<file path="src/rtl/calc_pkg.sv">
// Shared types for the calculator operand entry path: FSM states, operator codes, widths.
// No logic; no latency. No flow control.
// Imported by operand_entry_ctrl and nibble_pack.
package calc_pkg;

    localparam int NIBBLE_W  = 4;
    localparam int OPERAND_W = 2 * NIBBLE_W;
    localparam int OPCODE_W  = 2;

    typedef enum logic [2:0] {
        A_LO  = 3'd0,
        A_HI  = 3'd1,
        OP    = 3'd2,
        B_LO  = 3'd3,
        B_HI  = 3'd4,
        ISSUE = 3'd5
    } entry_state_t;

    typedef enum logic [OPCODE_W-1:0] {
        ADD = 2'd0,
        SUB = 2'd1,
        MUL = 2'd2,
        DIV = 2'd3
    } op_code_t;

    typedef logic [NIBBLE_W-1:0]  nibble_t;
    typedef logic [OPERAND_W-1:0] operand_t;

endpackage

</file>
<file path="src/rtl/nibble_pack.sv">
// Packs two entered digit nibbles into one operand byte, hi nibble on top.
// Latency: combinational.
// Backpressure: none.
module nibble_pack
    import calc_pkg::*;
(
    input  nibble_t  hi,
    input  nibble_t  lo,
    output operand_t dat
);

    assign dat = {hi, lo};

endmodule

</file>
<file path="src/rtl/operand_entry_ctrl.sv">
// Collects A(lo,hi), operator, B(lo,hi) from strobes and presents them to the ALU.
// Latency: out_valid one cycle after the B hi nibble; ENTRY_TIMEOUT_EN builds an idle-entry timeout.
// Backpressure: holds ISSUE with stable outputs until out_valid && out_ready.
module operand_entry_ctrl
    import calc_pkg::*;
#(
    parameter int TIMEOUT_CYCLES = 1000
)
(
    input  logic                 clk,
    input  logic                 rst_n,
    input  logic                 nib_valid,
    input  logic [NIBBLE_W-1:0]  nib_data,
    input  logic                 op_valid,
    input  logic [OPCODE_W-1:0]  op_code,
    input  logic                 clear,
    output logic                 out_valid,
    input  logic                 out_ready,
    output logic [OPERAND_W-1:0] operand_a,
    output logic [OPERAND_W-1:0] operand_b,
    output logic [OPCODE_W-1:0]  out_op,
    output logic                 busy,
    output logic                 timeout
);

    entry_state_t state_q, state_d;
    nibble_t      a_lo_q, a_hi_q, b_lo_q, b_hi_q;
    op_code_t     op_q;
    logic         nib_take, op_take, zero_regs, tmo_fire;

`ifdef ENTRY_TIMEOUT_EN
    logic [15:0] tmo_cnt_q;
    logic        stalled;
    logic        timeout_q;
`endif

    always_ff @(posedge clk or negedge rst_n) begin
        if (!rst_n) state_q <= A_LO;
        else        state_q <= state_d;
    end

    always_comb begin
        state_d   = state_q;
        nib_take  = 1'b0;
        op_take   = 1'b0;
        zero_regs = 1'b0;
        tmo_fire  = 1'b0;
        unique case (state_q)
            A_LO:  if (nib_valid) begin nib_take = 1'b1; state_d = A_HI;  end
            A_HI:  if (nib_valid) begin nib_take = 1'b1; state_d = OP;    end
            OP:    if (op_valid)  begin op_take  = 1'b1; state_d = B_LO;  end
            B_LO:  if (nib_valid) begin nib_take = 1'b1; state_d = B_HI;  end
            B_HI:  if (nib_valid) begin nib_take = 1'b1; state_d = ISSUE; end
            ISSUE: if (out_ready) state_d = A_LO;
            default: state_d = A_LO;
        endcase
`ifdef ENTRY_TIMEOUT_EN
        // In the entry states the state only moves on an accepted strobe.
        stalled  = (state_q inside {A_HI, OP, B_LO, B_HI}) && (state_d == state_q);
        tmo_fire = stalled && (tmo_cnt_q == 16'(TIMEOUT_CYCLES - 1));
`endif
        if (tmo_fire || clear) begin
            state_d   = A_LO;
            nib_take  = 1'b0;
            op_take   = 1'b0;
            zero_regs = 1'b1;
        end
    end

    always_ff @(posedge clk or negedge rst_n) begin
        if (!rst_n) begin
            a_lo_q <= '0;
            a_hi_q <= '0;
            b_lo_q <= '0;
            b_hi_q <= '0;
            op_q   <= ADD;
        end else if (zero_regs) begin
            a_lo_q <= '0;
            a_hi_q <= '0;
            b_lo_q <= '0;
            b_hi_q <= '0;
            op_q   <= ADD;
        end else begin
            if (nib_take) begin
                case (state_q)
                    A_LO:    a_lo_q <= nib_data;
                    A_HI:    a_hi_q <= nib_data;
                    B_LO:    b_lo_q <= nib_data;
                    B_HI:    b_hi_q <= nib_data;
                    default: ;
                endcase
            end
            if (op_take) op_q <= op_code_t'(op_code);
        end
    end

`ifdef ENTRY_TIMEOUT_EN
    always_ff @(posedge clk or negedge rst_n) begin
        if (!rst_n) begin
            tmo_cnt_q <= '0;
            timeout_q <= 1'b0;
        end else begin
            tmo_cnt_q <= (stalled && !tmo_fire && !clear) ? tmo_cnt_q + 16'd1 : 16'd0;
            timeout_q <= tmo_fire && !clear;
        end
    end

    assign timeout = timeout_q;
`else
    logic [31:0] unused_timeout_cycles;
    assign unused_timeout_cycles = 32'(TIMEOUT_CYCLES);
    assign timeout = 1'b0;
`endif

    nibble_pack u_pack_a (.hi(a_hi_q), .lo(a_lo_q), .dat(operand_a));
    nibble_pack u_pack_b (.hi(b_hi_q), .lo(b_lo_q), .dat(operand_b));

    assign out_valid = (state_q == ISSUE);
    assign busy      = (state_q != A_LO);
    assign out_op    = op_q;

endmodule

</file>
<file path="config.mk">
export PLATFORM = ihp-sg13g2
export DESIGN_NAME = operand_entry_ctrl
export DESIGN_NICKNAME = d
export VERILOG_FILES = /design/src/rtl/calc_pkg.sv /design/src/rtl/nibble_pack.sv /design/src/rtl/operand_entry_ctrl.sv
export SDC_FILE = /design/constraint.sdc
export NUM_CORES = 1
export LEC_CHECK = 0
export BUFFER_PORTS_ARGS = -buffer_cell sg13g2_buf_4
export CAP_MARGIN = 15
export CORE_MARGIN = 24
export CORE_UTILIZATION = 30
export DETAILED_ROUTE_END_ITERATION = 10
export SYNTH_ARGS = -nofsm -noshare
export SYNTH_HDL_FRONTEND = slang
export SYNTH_SLANG_ARGS = --single-unit
</file>
<file path="constraint.sdc">
create_clock -name clk -period 0.82 [get_ports clk]
set_input_delay 0.205 -clock clk [delete_from_list [all_inputs] [get_ports clk]]
set_output_delay 0.205 -clock clk [all_outputs]
set_load 0.05 [all_outputs]
</file>
# [Word-level counts from Yosys, hierarchy flattened]
# Index checks and enable logic that the tools add are counted.
[word_totals] reg_bits=21 latchBits=0 ram_bits=0 romBits=0 word_cells=60 n_memories=0
[op_classes] n_addsub=0 n_mul=0 div=0 magnitude_cmp=0 n_eq_ne=11 shift=0 mux=29 bitwise_logic=0 reduce_logical=14
[op_table] operator="4-bit 2-to-1 mux" n=12
[op_table] operator="3-bit 2-to-1 mux" n=7
[op_table] operator="3-bit case mux with 6 select lines" n=1
[op_table] operator="3-bit != test (second input constant)" n=5
[op_table] operator="2-bit nonzero test" n=6
[op_table] operator="2-bit AND reduction" n=4
[op_table] operator="1-bit 2-to-1 mux" n=7
[op_table] operator="3-bit by 2-bit equality test with 1-bit output (second input constant)" n=2
[op_table] operator="3-bit equality test (second input constant)" n=2
[op_table] operator="6-bit AND reduction" n=1
[op_table] operator="2-bit 2-to-1 mux" n=2
[op_table] operator="4-bit OR reduction" n=1
[op_table] operator="3-bit by 1-bit equality test with 1-bit output (second input constant)" n=1
[op_table] operator="3-bit logical NOT" n=1
[op_table] operator="3-bit by 2-bit != test with 1-bit output (second input constant)" n=1
[op_table] operator="3-bit nonzero test" n=1

# [Longest topological paths before layout]
# Gate-level depths: netlist (run 1).
[logic_depth] ltp_word=6 mapped_depth=5 ltp_nobuf=3

# [Cells and area by module]
# Synthesis (run 1) repeated with hierarchy kept, for this count alone.
[unflattened] cells_unflattened=124 hier_area_um2=2077.5
[modules_own_cells] module="operand_entry_ctrl" n_inst=1 cells_each=108 area_each_um2=1961.4
[modules_own_cells] module="nibble_pack" n_inst=2 cells_each=8 area_each_um2=58.1

# [Worst setup path before layout (run 1)]
# No wires, ideal clock.
[synth_path] path_kind="flip-flop to output port" start="reg state_q[2]" end="out out_valid" arrival_ps=708 setup_slack_ps=-93 stages_incl_launch_ff=4 n_path_buf=1 cell_sequence="dfrbpq_1 buf_1 nor2b_1 and2_1"
[synth_between] elab_chain_len=1
[synth_rtl] item="from (decl)" line_no="operand_entry_ctrl.sv:26" text="entry_state_t state_q, state_d;"
[synth_rtl] item="from (signal assigned)" line_no="operand_entry_ctrl.sv:39" text="else state_q <= state_d;"
[synth_rtl] item="3-bit equality test" line_no="operand_entry_ctrl.sv:118" text="assign out_valid = (state_q == ISSUE);"
[synth_rtl] item="to (decl)" line_no="operand_entry_ctrl.sv:17" text="output logic out_valid,"
# No other way between the ends.

# [Worst setup path in the final report (run 1)]
[layout_path] start="reg state_q[0]" end="out busy"
[layout_between] elab_chain_len=1
[layout_rtl] item="3-bit nonzero test" line_no="operand_entry_ctrl.sv:119" text="assign busy = (state_q != A_LO);"
[layout_rtl] item="to (decl)" line_no="operand_entry_ctrl.sv:22" text="output logic busy,"
# No other way between the ends.

==> flow_summary_export.csv, run 1 <==
group,metric,value,unit
power,leakage,231,nW
cells_and_area,layout-drive-gt1-share,38.2,%
cells_and_area,fillers,373,
yosys,synth_seq_cells,21,
outcome,violations,"setup timing",
power,power.share.clock,20.4,%
yosys,yosys.area.top_type,"dfrbpq_1",
floorplanning,coreArea,6100,µm²
timing,timing.fmax,1.07,GHz
yosys,synth_area_leaders,"dfrbpq_1, mux2_1, nor2b_1, a21oi_1, o21ai_1",
yosys,synthXorXnorAreaFrac,0.740,%
power,p_per_area,849,nW/µm²
yosys,synth_warnings,1,
floorplanning,tap_cells,0,
power,finalPower,0.00230,W
routing,drt-wirelength-per-cell,27.9,µm
clocking,clk_latency,190,ps
critical_path,worstSetupStartpointType,"register",
clocking,clockBufferDepth,2,
cells_and_area,diodes,0,
yosys,postSynthCellCount,108,
routing,drt-pass1-iter-count,4,
global_route,gr-total-overflow,0,
global_route,grt_pass1_wl,6.83,mm
timing,worst_pin_slew,149,ps
power,swShare,19.9,%
yosys,synthDistinctLibCells,25,
timing,finalCritPeriodShare,114,%
cells_and_area,multi_input_area,795,µm²
floorplanning,initial_core_util,32.2,%
timing,finalSetupViolCount,2,
timing,layout_min_cycle_time,936,ps
critical_path,required,610,ps
floorplanning,die_width,129,µm
clocking,cts_tree,"built",
yosys,synth_comb_area_leader,"simple AND/OR/NAND/NOR gates",
yosys,synth-simple-area-share,19.4,%
timing,drv_slew,0,
timing,finalHoldViolations,0,
placement,dp_hpwl,3.57,mm
clocking,cts_sinks,21,
power,seqPwrFrac,63.3,%
cells_and_area,area_delta_synth_final,38.2,%
power,combPwrFrac,16.3,%
power,vdd_drop_max,6.84,mV
routing,routed_wl,4.60,mm
timing,setup_ws,-116,ps
critical_path,cp_data_arrival_time,730,ps
min_path,hold_class,"in2reg",
timing,slew_headroom,94.1,%
critical_path,end_kind,"output pin",
cells_and_area,utilization,44.5,%
routing,vias,959,
yosys,netlist_area,1960,µm²
timing,drv_fanout,0,
placement,io_buffer_count,31,
yosys,synth_compound_area_share,11.8,%
clocking,clkSlewWorstSetupHoldPaths,40,ps
cells_and_area,fin_nets,176,
cells_and_area,final_common_cell,"buf_4",
placement,globalplace.congestion,0.487,
flow_run,cap_viol_max_count,0,
timing,holdWs,185,ps
routing,drtIter0Drc,42,
power,switching_power,0.000458,W
critical_path,critical_path_class,"reg2out",
cells_and_area,ff_latch_area,1030,µm²
global_route,grt_max_degree,9,
floorplanning,ios,33,
yosys,avgSynthCellArea,18.2,µm²
placement,placed_area,2460,µm²
outcome,outcome,"finished, violations left",
global_route,grt_usage,3.90,%
yosys,synthMuxAreaShare,7.40,%
routing,drt-vias-per-instance,5.81,
timing,rsz0062_at_grt,"yes",
yosys,yosysSeqAreaShare,52.5,%
clocking,cts_buffers,5,
global_route,grt_pass1_vias,987,
critical_path,crit_fanout,3,
global_route,antenna_found_initial,0,
cells_and_area,final_cell_mix,"buf_4, dfrbpq_1, buf_1, nor2b_1",
clocking,cts-htree-levels,2,
cells_and_area,final_cell_area,2710,µm²
clocking,root_buffer,"buf_4",
floorplanning,die-height,129,µm
yosys,synth_nets,120,
routing,drc,0,
timing,fin_skew,2.59,ps
routing,ant_nets,0,
timing,setup_tns,-226,ps
yosys,synth.top_cell.area_share,52.5,%
floorplanning,dieArea,16600,µm²
floorplanning,num_rows,20,
power,p_int,0.00184,W
[metrics by stage]
step	instances	setup WS [ps]
after floorplan	108	-45.8
after global placement	150	-27.5
after detailed placement	150	-47.1
after CTS	162	-119
after global routing	165	-174
final	165	-116
[worst paths after layout]
check,start,end,cells after the start,slack (ps)
hold reg to reg,b_hi_q[1]$_DFFE_PN0P_,b_hi_q[1]$_DFFE_PN0P_,2,310
min in group asynchronous,rst_n,b_hi_q[1]$_DFFE_PN0P_,1,220
setup / recovery,state_q[0]$_DFFE_PN0P_,busy,4,-120
setup reg to reg,state_q[1]$_DFFE_PN0P_,a_hi_q[3]$_DFFE_PN0P_,4,10
hold / removal,op_code[0],out_op[0]$_DFFE_PN0P_,3,180
max in group asynchronous,rst_n,a_hi_q[1]$_DFFE_PN0P_,2,430
[timing repair]
item / in CTS / in global routing
setup buffers: 4 / 5
endpoints found under the setup margin: 16 / 22
hold buffers: 0 / 0
pin swaps: 2 / 13
gates resized for setup: 10 / 13
[cell type report]
type	instances	area share, %
repair buffers	58	28.3
flip-flops and latches	21	38.2
inverters	3	0.669
multi-input cells	74	29.3
tie cells	1	0.268
clock inverters	3	0.602
clock buffers	5	2.68
[registers in the layout, indices dropped and copies added, names as in the netlist]
signal,cells
a_hi_q,4
a_lo_q,4
b_hi_q,4
b_lo_q,4
state_q,3
out_op,2
[power by group through the flow]
| stage | clock (W) | sequential, W | combinational, W |
|---|---|---|---|
| 6_report | 0.000469 | 0.00146 | 0.000376 |
| 5_1_grt | 0.000526 | 0.00146 | 0.000402 |
| 4_1_cts | 0.000481 | 0.00146 | 0.000366 |
| 3_5_place_dp | 0 | 0.00147 | 0.000334 |
| 3_3_place_gp | 0 | 0.00147 | 0.000327 |
| 2_1_floorplan | 0 | 0.00151 | 0.000163 |
[synthesized netlist by cell type]
master    count
buf_4         2
nor3_1        1
tielo         1
dfrbpq_1     21
nor2b_2       1
nand3_1       7
nand2b_1      3
inv_1         3
nor3_2        1
nor2_2        1
buf_8         1
a21oi_1      12
and2_1        1
nand4_1       4
nor2b_1      15
buf_16        1
xnor2_1       1
nand2_1       4
buf_2         1
buf_1         4
a221oi_1      1
or2_1         1
o21ai_1      12
nand2b_2      1
mux2_1        8
[metal layers]
metal / wire (µm) / global-route usage (%) / up-vias / part of all wire [%]
Metal1: - / - / 497 / -
Metal2: 2530 / 10.2 / 443 / 55
Metal3: 1970 / 5.77 / 19 / 43
Metal4: 101 / 0.143 / 0 / 2.2
Metal5: 0 / 0 / - / 0
[worst max-delay path, cell delays in order, from the launching register on]
cell and delay, ps:
dfrbpq_2 200, buf_1 80, nor2_2 60, nand2b_1 90, buf_8 110
[kinds of logic (layout without fill, tap and decap cells)]
kind of cell | after synthesis | count (layout)
mux | 8 | 8
other cells | 1 | 1
compound gates | 25 | 25
simple gates | 40 | 40
xor+xnor | 1 | 1
buf+inv | 12 | 69
flops | 21 | 21
(Power assumes the default switching activity.)
==> run 2, diff against run 1 <==
==> constraint.sdc (replaced) <==
create_clock -name clk -period 0.8 [get_ports clk]
set_input_delay 0.2 -clock clk [delete_from_list [all_inputs] [get_ports clk]]
set_output_delay 0.2 -clock clk [all_outputs]
set_load 0.05 [all_outputs]
==> flow_summary_export.csv, run 2 (synthesized netlist as in run 1, its figures left out) <==
group,metric,value,unit
global_route,grt_usage,3.65,%
power,power.share.clock,20.3,%
global_route,grt_max_degree,9,
critical_path,path_buf_inv,1,
critical_path,cp_data_arrival_time,700,ps
critical_path,crit_chain,"nor2b_2 -> and2_2 -> buf_8",
timing,fin_skew,4.31,ps
timing,slew_headroom,93.1,%
global_route,antenna_found_initial,0,
routing,routed_wl,4.30,mm
timing,timing.fmax,1.11,GHz
timing,finalSetupViolCount,7,
critical_path,crit_slowest_cell,"dfrbpq_2",
clocking,cts_hold_buf,0,
floorplanning,initial_core_util,32.2,%
clocking,cts_tree,"built",
global_route,grt_pass1_vias,964,
floorplanning,die_width,129,µm
clocking,clkSlewWorstSetupHoldPaths,40,ps
flow_run,cap_viol_max_count,0,
critical_path,critical_path_class,"reg2out",
critical_path,required,600,ps
routing,drt-vias-per-instance,5.66,
cells_and_area,final_common_cell,"buf_4",
clocking,clk_latency,190,ps
critical_path,crit_fanout,4,
placement,io_buffer_count,31,
power,finalPower,0.00239,W
clocking,root_buffer,"buf_4",
timing,holdWs,186,ps
floorplanning,die-height,129,µm
power,combPwrFrac,17.1,%
timing,drv_slew,0,
placement,globalplace.congestion,0.491,
routing,drtIter0Drc,60,
clocking,cts-htree-levels,2,
power,swShare,19.8,%
timing,finalCritPeriodShare,113,%
power,p_int,0.00191,W
power,vdd_drop_max,4.09,mV
outcome,outcome,"finished, violations left",
timing,rsz0062_at_grt,"yes",
global_route,grt_pass1_wl,6.44,mm
min_path,hold_class,"in2reg",
timing,setup_ws,-101,ps
power,switching_power,0.000473,W
cells_and_area,fillers,381,
cells_and_area,area_delta_synth_final,38.7,%
power,seqPwrFrac,62.6,%
routing,drc,0,
clocking,cts_buffers,5,
cells_and_area,fin_nets,178,
timing,worst_pin_slew,174,ps
critical_path,critical_path.top_delay_family,"simple AND/OR/NAND/NOR gates",
floorplanning,ios,33,
cells_and_area,final_cell_mix,"buf_4, dfrbpq_1, buf_1, nor2b_1, o21ai_1",
routing,drt-pass1-iter-count,4,
clocking,cts_sinks,21,
critical_path,end_kind,"output pin",
critical_path,worstSetupStartpointType,"register",
power,p_per_area,877,nW/µm²
cells_and_area,layout-drive-gt1-share,38.9,%
floorplanning,dieArea,16600,µm²
cells_and_area,diodes,0,
routing,drt-wirelength-per-cell,25.8,µm
placement,dp_hpwl,3.44,mm
critical_path,cpPeakStageDelay,200,ps
outcome,violations,"setup timing",
global_route,gr-total-overflow,0,
floorplanning,num_rows,20,
routing,ant_nets,0,
power,leakage,228,nW
floorplanning,coreArea,6100,µm²
floorplanning,tap_cells,0,
timing,drv_fanout,0,
clocking,clockBufferDepth,2,
timing,layout_min_cycle_time,901,ps
timing,finalHoldViolations,0,
routing,vias,946,
==> run 2: worst reg2reg max path, stage delays in order (launching register included) <==
cell      delay, ps
dfrbpq_2        220
buf_2            90
inv_2            30
nor3_2          110
buf_8           110
mux2_1          150
==> run 2: routing by layer <==
metal   GRT usage, %  up-vias  wire, µm
Metal1             -      501         -
Metal2          8.73      438      2230
Metal3          6.15        7      2060
Metal4             0        0        23
Metal5             0        -         0
==> run 2: path summary, 6_finish.rpt <==
| kind | startpoint | endpoint | slack (ps) | cells past startpoint |
|---|---|---|---|---|
| worst max-delay path | state_q[2]$_DFFE_PN0P_ | out_valid | -100 | 3 |
| worst min-delay path | op_code[0] | out_op[0]$_DFFE_PN0P_ | 190 | 3 |
| worst max register to register | state_q[0]$_DFFE_PN0P_ | a_hi_q[3]$_DFFE_PN0P_ | -40 | 5 |
| worst min register to register | out_op[0]$_DFFE_PN0P_ | out_op[0]$_DFFE_PN0P_ | 310 | 2 |
| max in group asynchronous | rst_n | b_hi_q[3]$_DFFE_PN0P_ | 380 | 2 |
| min in group asynchronous | rst_n | state_q[0]$_DFFE_PN0P_ | 220 | 1 |
==> run 2: layout make-up <==
cell class	count	area, µm²	area share, %
flip-flops and latches	21	1030	38.0
multi-input cells	74	798	29.4
repair buffers	60	773	28.4
clock buffers	5	72.6	2.67
inverters	3	18.1	0.667
clock inverters	3	16.3	0.600
tie cells	1	7.26	0.267
==> run 2: through the flow <==
step | setup TNS, ps | std cells | area, µm² | worst slack [ps] | util (%)
after floorplan | -76.6 | 108 | 1970 | -60.8 | -
after global placement | -261 | 150 | 2440 | -49.6 | 40.0
after detailed placement | -338 | 150 | 2440 | -58.0 | 40.0
after CTS | -337 | 160 | 2600 | -116 | 42.6
after global routing | -1040 | 167 | 2720 | -160 | 44.6
final | -342 | 167 | 2720 | -101 | 44.6
==> run 2: power groups by stage <==
stage	sequential [W]	combinational [W]	clock (W)
after floorplan	0.00155	0.000167	0
after detailed placement	0.00151	0.000324	0
after global placement	0.00151	0.000319	0
final	0.00149	0.000408	0.000484
after CTS	0.00149	0.000347	0.000498
after global routing	0.00149	0.000434	0.000538
==> run 2: timing repair <==
action / CTS / global route
gates resized for setup: 8 / 13
setup buffers: 2 / 7
endpoints found under the hold margin: 0 / 0
setup endpoints to repair: 16 / 21
pin swaps: 2 / 17
==> run 3, diff against run 2 <==
--- a/config.mk
+++ b/config.mk
@@ -7,9 +7,12 @@
 export LEC_CHECK = 0
 export BUFFER_PORTS_ARGS = -buffer_cell sg13g2_buf_4
 export CAP_MARGIN = 15
+export CELL_PAD_IN_SITES_DETAIL_PLACEMENT = 0
+export CELL_PAD_IN_SITES_GLOBAL_PLACEMENT = 1
 export CORE_MARGIN = 24
 export CORE_UTILIZATION = 30
 export DETAILED_ROUTE_END_ITERATION = 10
+export PLACE_DENSITY_LB_ADDON = 0.1
 export SYNTH_ARGS = -nofsm -noshare
 export SYNTH_HDL_FRONTEND = slang
 export SYNTH_SLANG_ARGS = --single-unit
==> flow_summary_export.csv, run 3 (synthesized netlist as in run 1, its figures left out) <==
group,metric,value,unit
outcome,outcome,"finished, violations left",
outcome,violations,"setup timing",
global_route,grt_max_degree,9,
timing,rsz0062_at_grt,"yes",
routing,ant_nets,0,
critical_path,r2r_cells,4,
timing,finalSetupViolCount,14,
min_path,hold_class,"in2reg",
placement,dp_hpwl,3.39,mm
critical_path,r2r_slack,-50,ps
floorplanning,num_rows,20,
floorplanning,die-height,129,µm
cells_and_area,utilization,44.5,%
routing,drtIter0Drc,40,
power,seqPwrFrac,63.0,%
cells_and_area,diodes,0,
critical_path,required,600,ps
flow_run,cap_viol_max_count,0,
routing,drt-wirelength-per-cell,25.6,µm
power,leakage,228,nW
critical_path,cp-startpoint,"state_q[2]$_DFFE_PN0P_",
cells_and_area,fin_nets,178,
placement,pre_cts_ws,-63.6,ps
power,vdd_drop_max,3.25,mV
critical_path,timing.rr.start,"state_q[2]$_DFFE_PN0P_",
timing,drv_fanout,0,
routing,routed_wl,4.28,mm
clocking,clk_latency,190,ps
floorplanning,dieArea,16600,µm²
clocking,root_buffer,"buf_4",
global_route,gr-total-overflow,0,
critical_path,worstSetupStartpointType,"register",
floorplanning,initial_core_util,32.2,%
global_route,antenna_found_initial,0,
cells_and_area,area_delta_synth_final,38.3,%
cells_and_area,fillers,390,
timing,slew_headroom,93.7,%
routing,vias,903,
floorplanning,tap_cells,0,
floorplanning,coreArea,6100,µm²
clocking,cts-htree-levels,2,
timing,timing.fmax,1.08,GHz
power,power.share.clock,20.7,%
placement,io_buffer_count,31,
floorplanning,die_width,129,µm
critical_path,critical_path_class,"reg2out",
clocking,cts_tree,"built",
critical_path,cp_data_arrival_time,730,ps
timing,worst_pin_slew,157,ps
timing,finalHoldViolations,0,
power,swShare,19.9,%
clocking,cts_hold_buf,0,
routing,drt-vias-per-instance,5.41,
power,p_int,0.00190,W
clocking,cts_buffers,5,
routing,drc,0,
timing,layout_min_cycle_time,929,ps
power,combPwrFrac,16.3,%
cells_and_area,layout-drive-gt1-share,37.1,%
clocking,cts_sinks,21,
timing,fin_skew,4.62,ps
cells_and_area,final_common_cell,"buf_4",
routing,drt-pass1-iter-count,4,
cells_and_area,final_cell_area,2710,µm²
timing,drv_slew,0,
floorplanning,ios,33,
clocking,clockBufferDepth,2,
global_route,grt_pass1_wl,6.64,mm
clocking,clkSlewWorstSetupHoldPaths,50,ps
critical_path,r2r_end,"a_hi_q[3]$_DFFE_PN0P_",
timing,setup_ws,-129,ps
critical_path,crit_fanout,5,
global_route,grt_usage,3.78,%
power,switching_power,0.000472,W
critical_path,crit_path_end,"out_valid",
placement,placed_area,2490,µm²
placement,globalplace.congestion,0.478,
timing,finalCritPeriodShare,116,%
critical_path,end_kind,"output pin",
cells_and_area,final_cell_mix,"buf_4, dfrbpq_1, buf_1, nor2b_1",
global_route,grt_pass1_vias,1030,
power,p_per_area,873,nW/µm²
-- run 3: cell count changes in the layout (fill, tap and decap cells not counted) --
cell and change:
inv_1 +1, inv_2 -1, a21oi_2 -2, buf_4 +1, a21oi_1 +2, buf_2 -1
-- run 3: metrics by stage --
stage	power [W]	TNS [ps]	cells	hold WS (ps)
finish	0.00237	-550	167	177
global route	0.00246	-1600	167	172
CTS	0.00237	-431	164	174
detailed placement	0.00184	-449	153	302
global placement	0.00184	-454	153	300
floorplan	0.00171	-76.6	108	297
-- run 3: what timing repair did --
action	4_1_cts	5_1_grt
pin swaps	2	3
resized for setup	12	4
setup endpoints to repair	21	21
setup buffers	3	4
-- run 3: final cells by class --
cell class | instances | area, µm² | area share (%)
Clock buffer | 5 | 72.6 | 2.68
Clock inverter | 3 | 16.3 | 0.602
Inverter | 3 | 16.3 | 0.602
Multi-Input combinational cell | 74 | 787 | 29.0
Sequential cell | 21 | 1030 | 38.1
Tie cell | 1 | 7.26 | 0.268
Timing Repair Buffer | 60 | 778 | 28.7
-- run 3: how the worst min path moves through the flow --
stage,startpoint,to,slack (ps),cells past startpoint
floorplan,rst_n,a_hi_q[0]$_DFFE_PN0P_,300,0
finish,op_code[0],out_op[0]$_DFFE_PN0P_,180,3
CTS,op_code[1],out_op[1]$_DFFE_PN0P_,170,3
global placement,b_hi_q[3]$_DFFE_PN0P_,b_hi_q[3]$_DFFE_PN0P_,300,2
detailed placement,out_op[1]$_DFFE_PN0P_,out_op[1]$_DFFE_PN0P_,300,2
global route,op_code[0],out_op[0]$_DFFE_PN0P_,170,3
-- run 3: worst max-delay path, cell delays in order (launching register included) --
cell	delay (ps)
dfrbpq_2	220
nor2b_2	120
and2_2	110
buf_8	90
-- run 3: power groups by stage --
stage | logic, W | registers (W) | clock network (W)
2_1_floorplan | 0.000167 | 0.00155 | 0
6_report | 0.000386 | 0.00149 | 0.000491
4_1_cts | 0.000377 | 0.00149 | 0.000499
3_5_place_dp | 0.000336 | 0.00151 | 0
3_3_place_gp | 0.000337 | 0.00151 | 0
5_1_grt | 0.000417 | 0.00149 | 0.000551
-- run 3: metal layers --
| layer | wire length, µm | global-route usage [%] | up-vias |
|---|---|---|---|
| Metal5 | 0 | 0 | - |
| Metal4 | 10 | 0 | 0 |
| Metal3 | 1880 | 6.30 | 4 |
| Metal2 | 2390 | 9.16 | 394 |
| Metal1 | - | - | 505 |
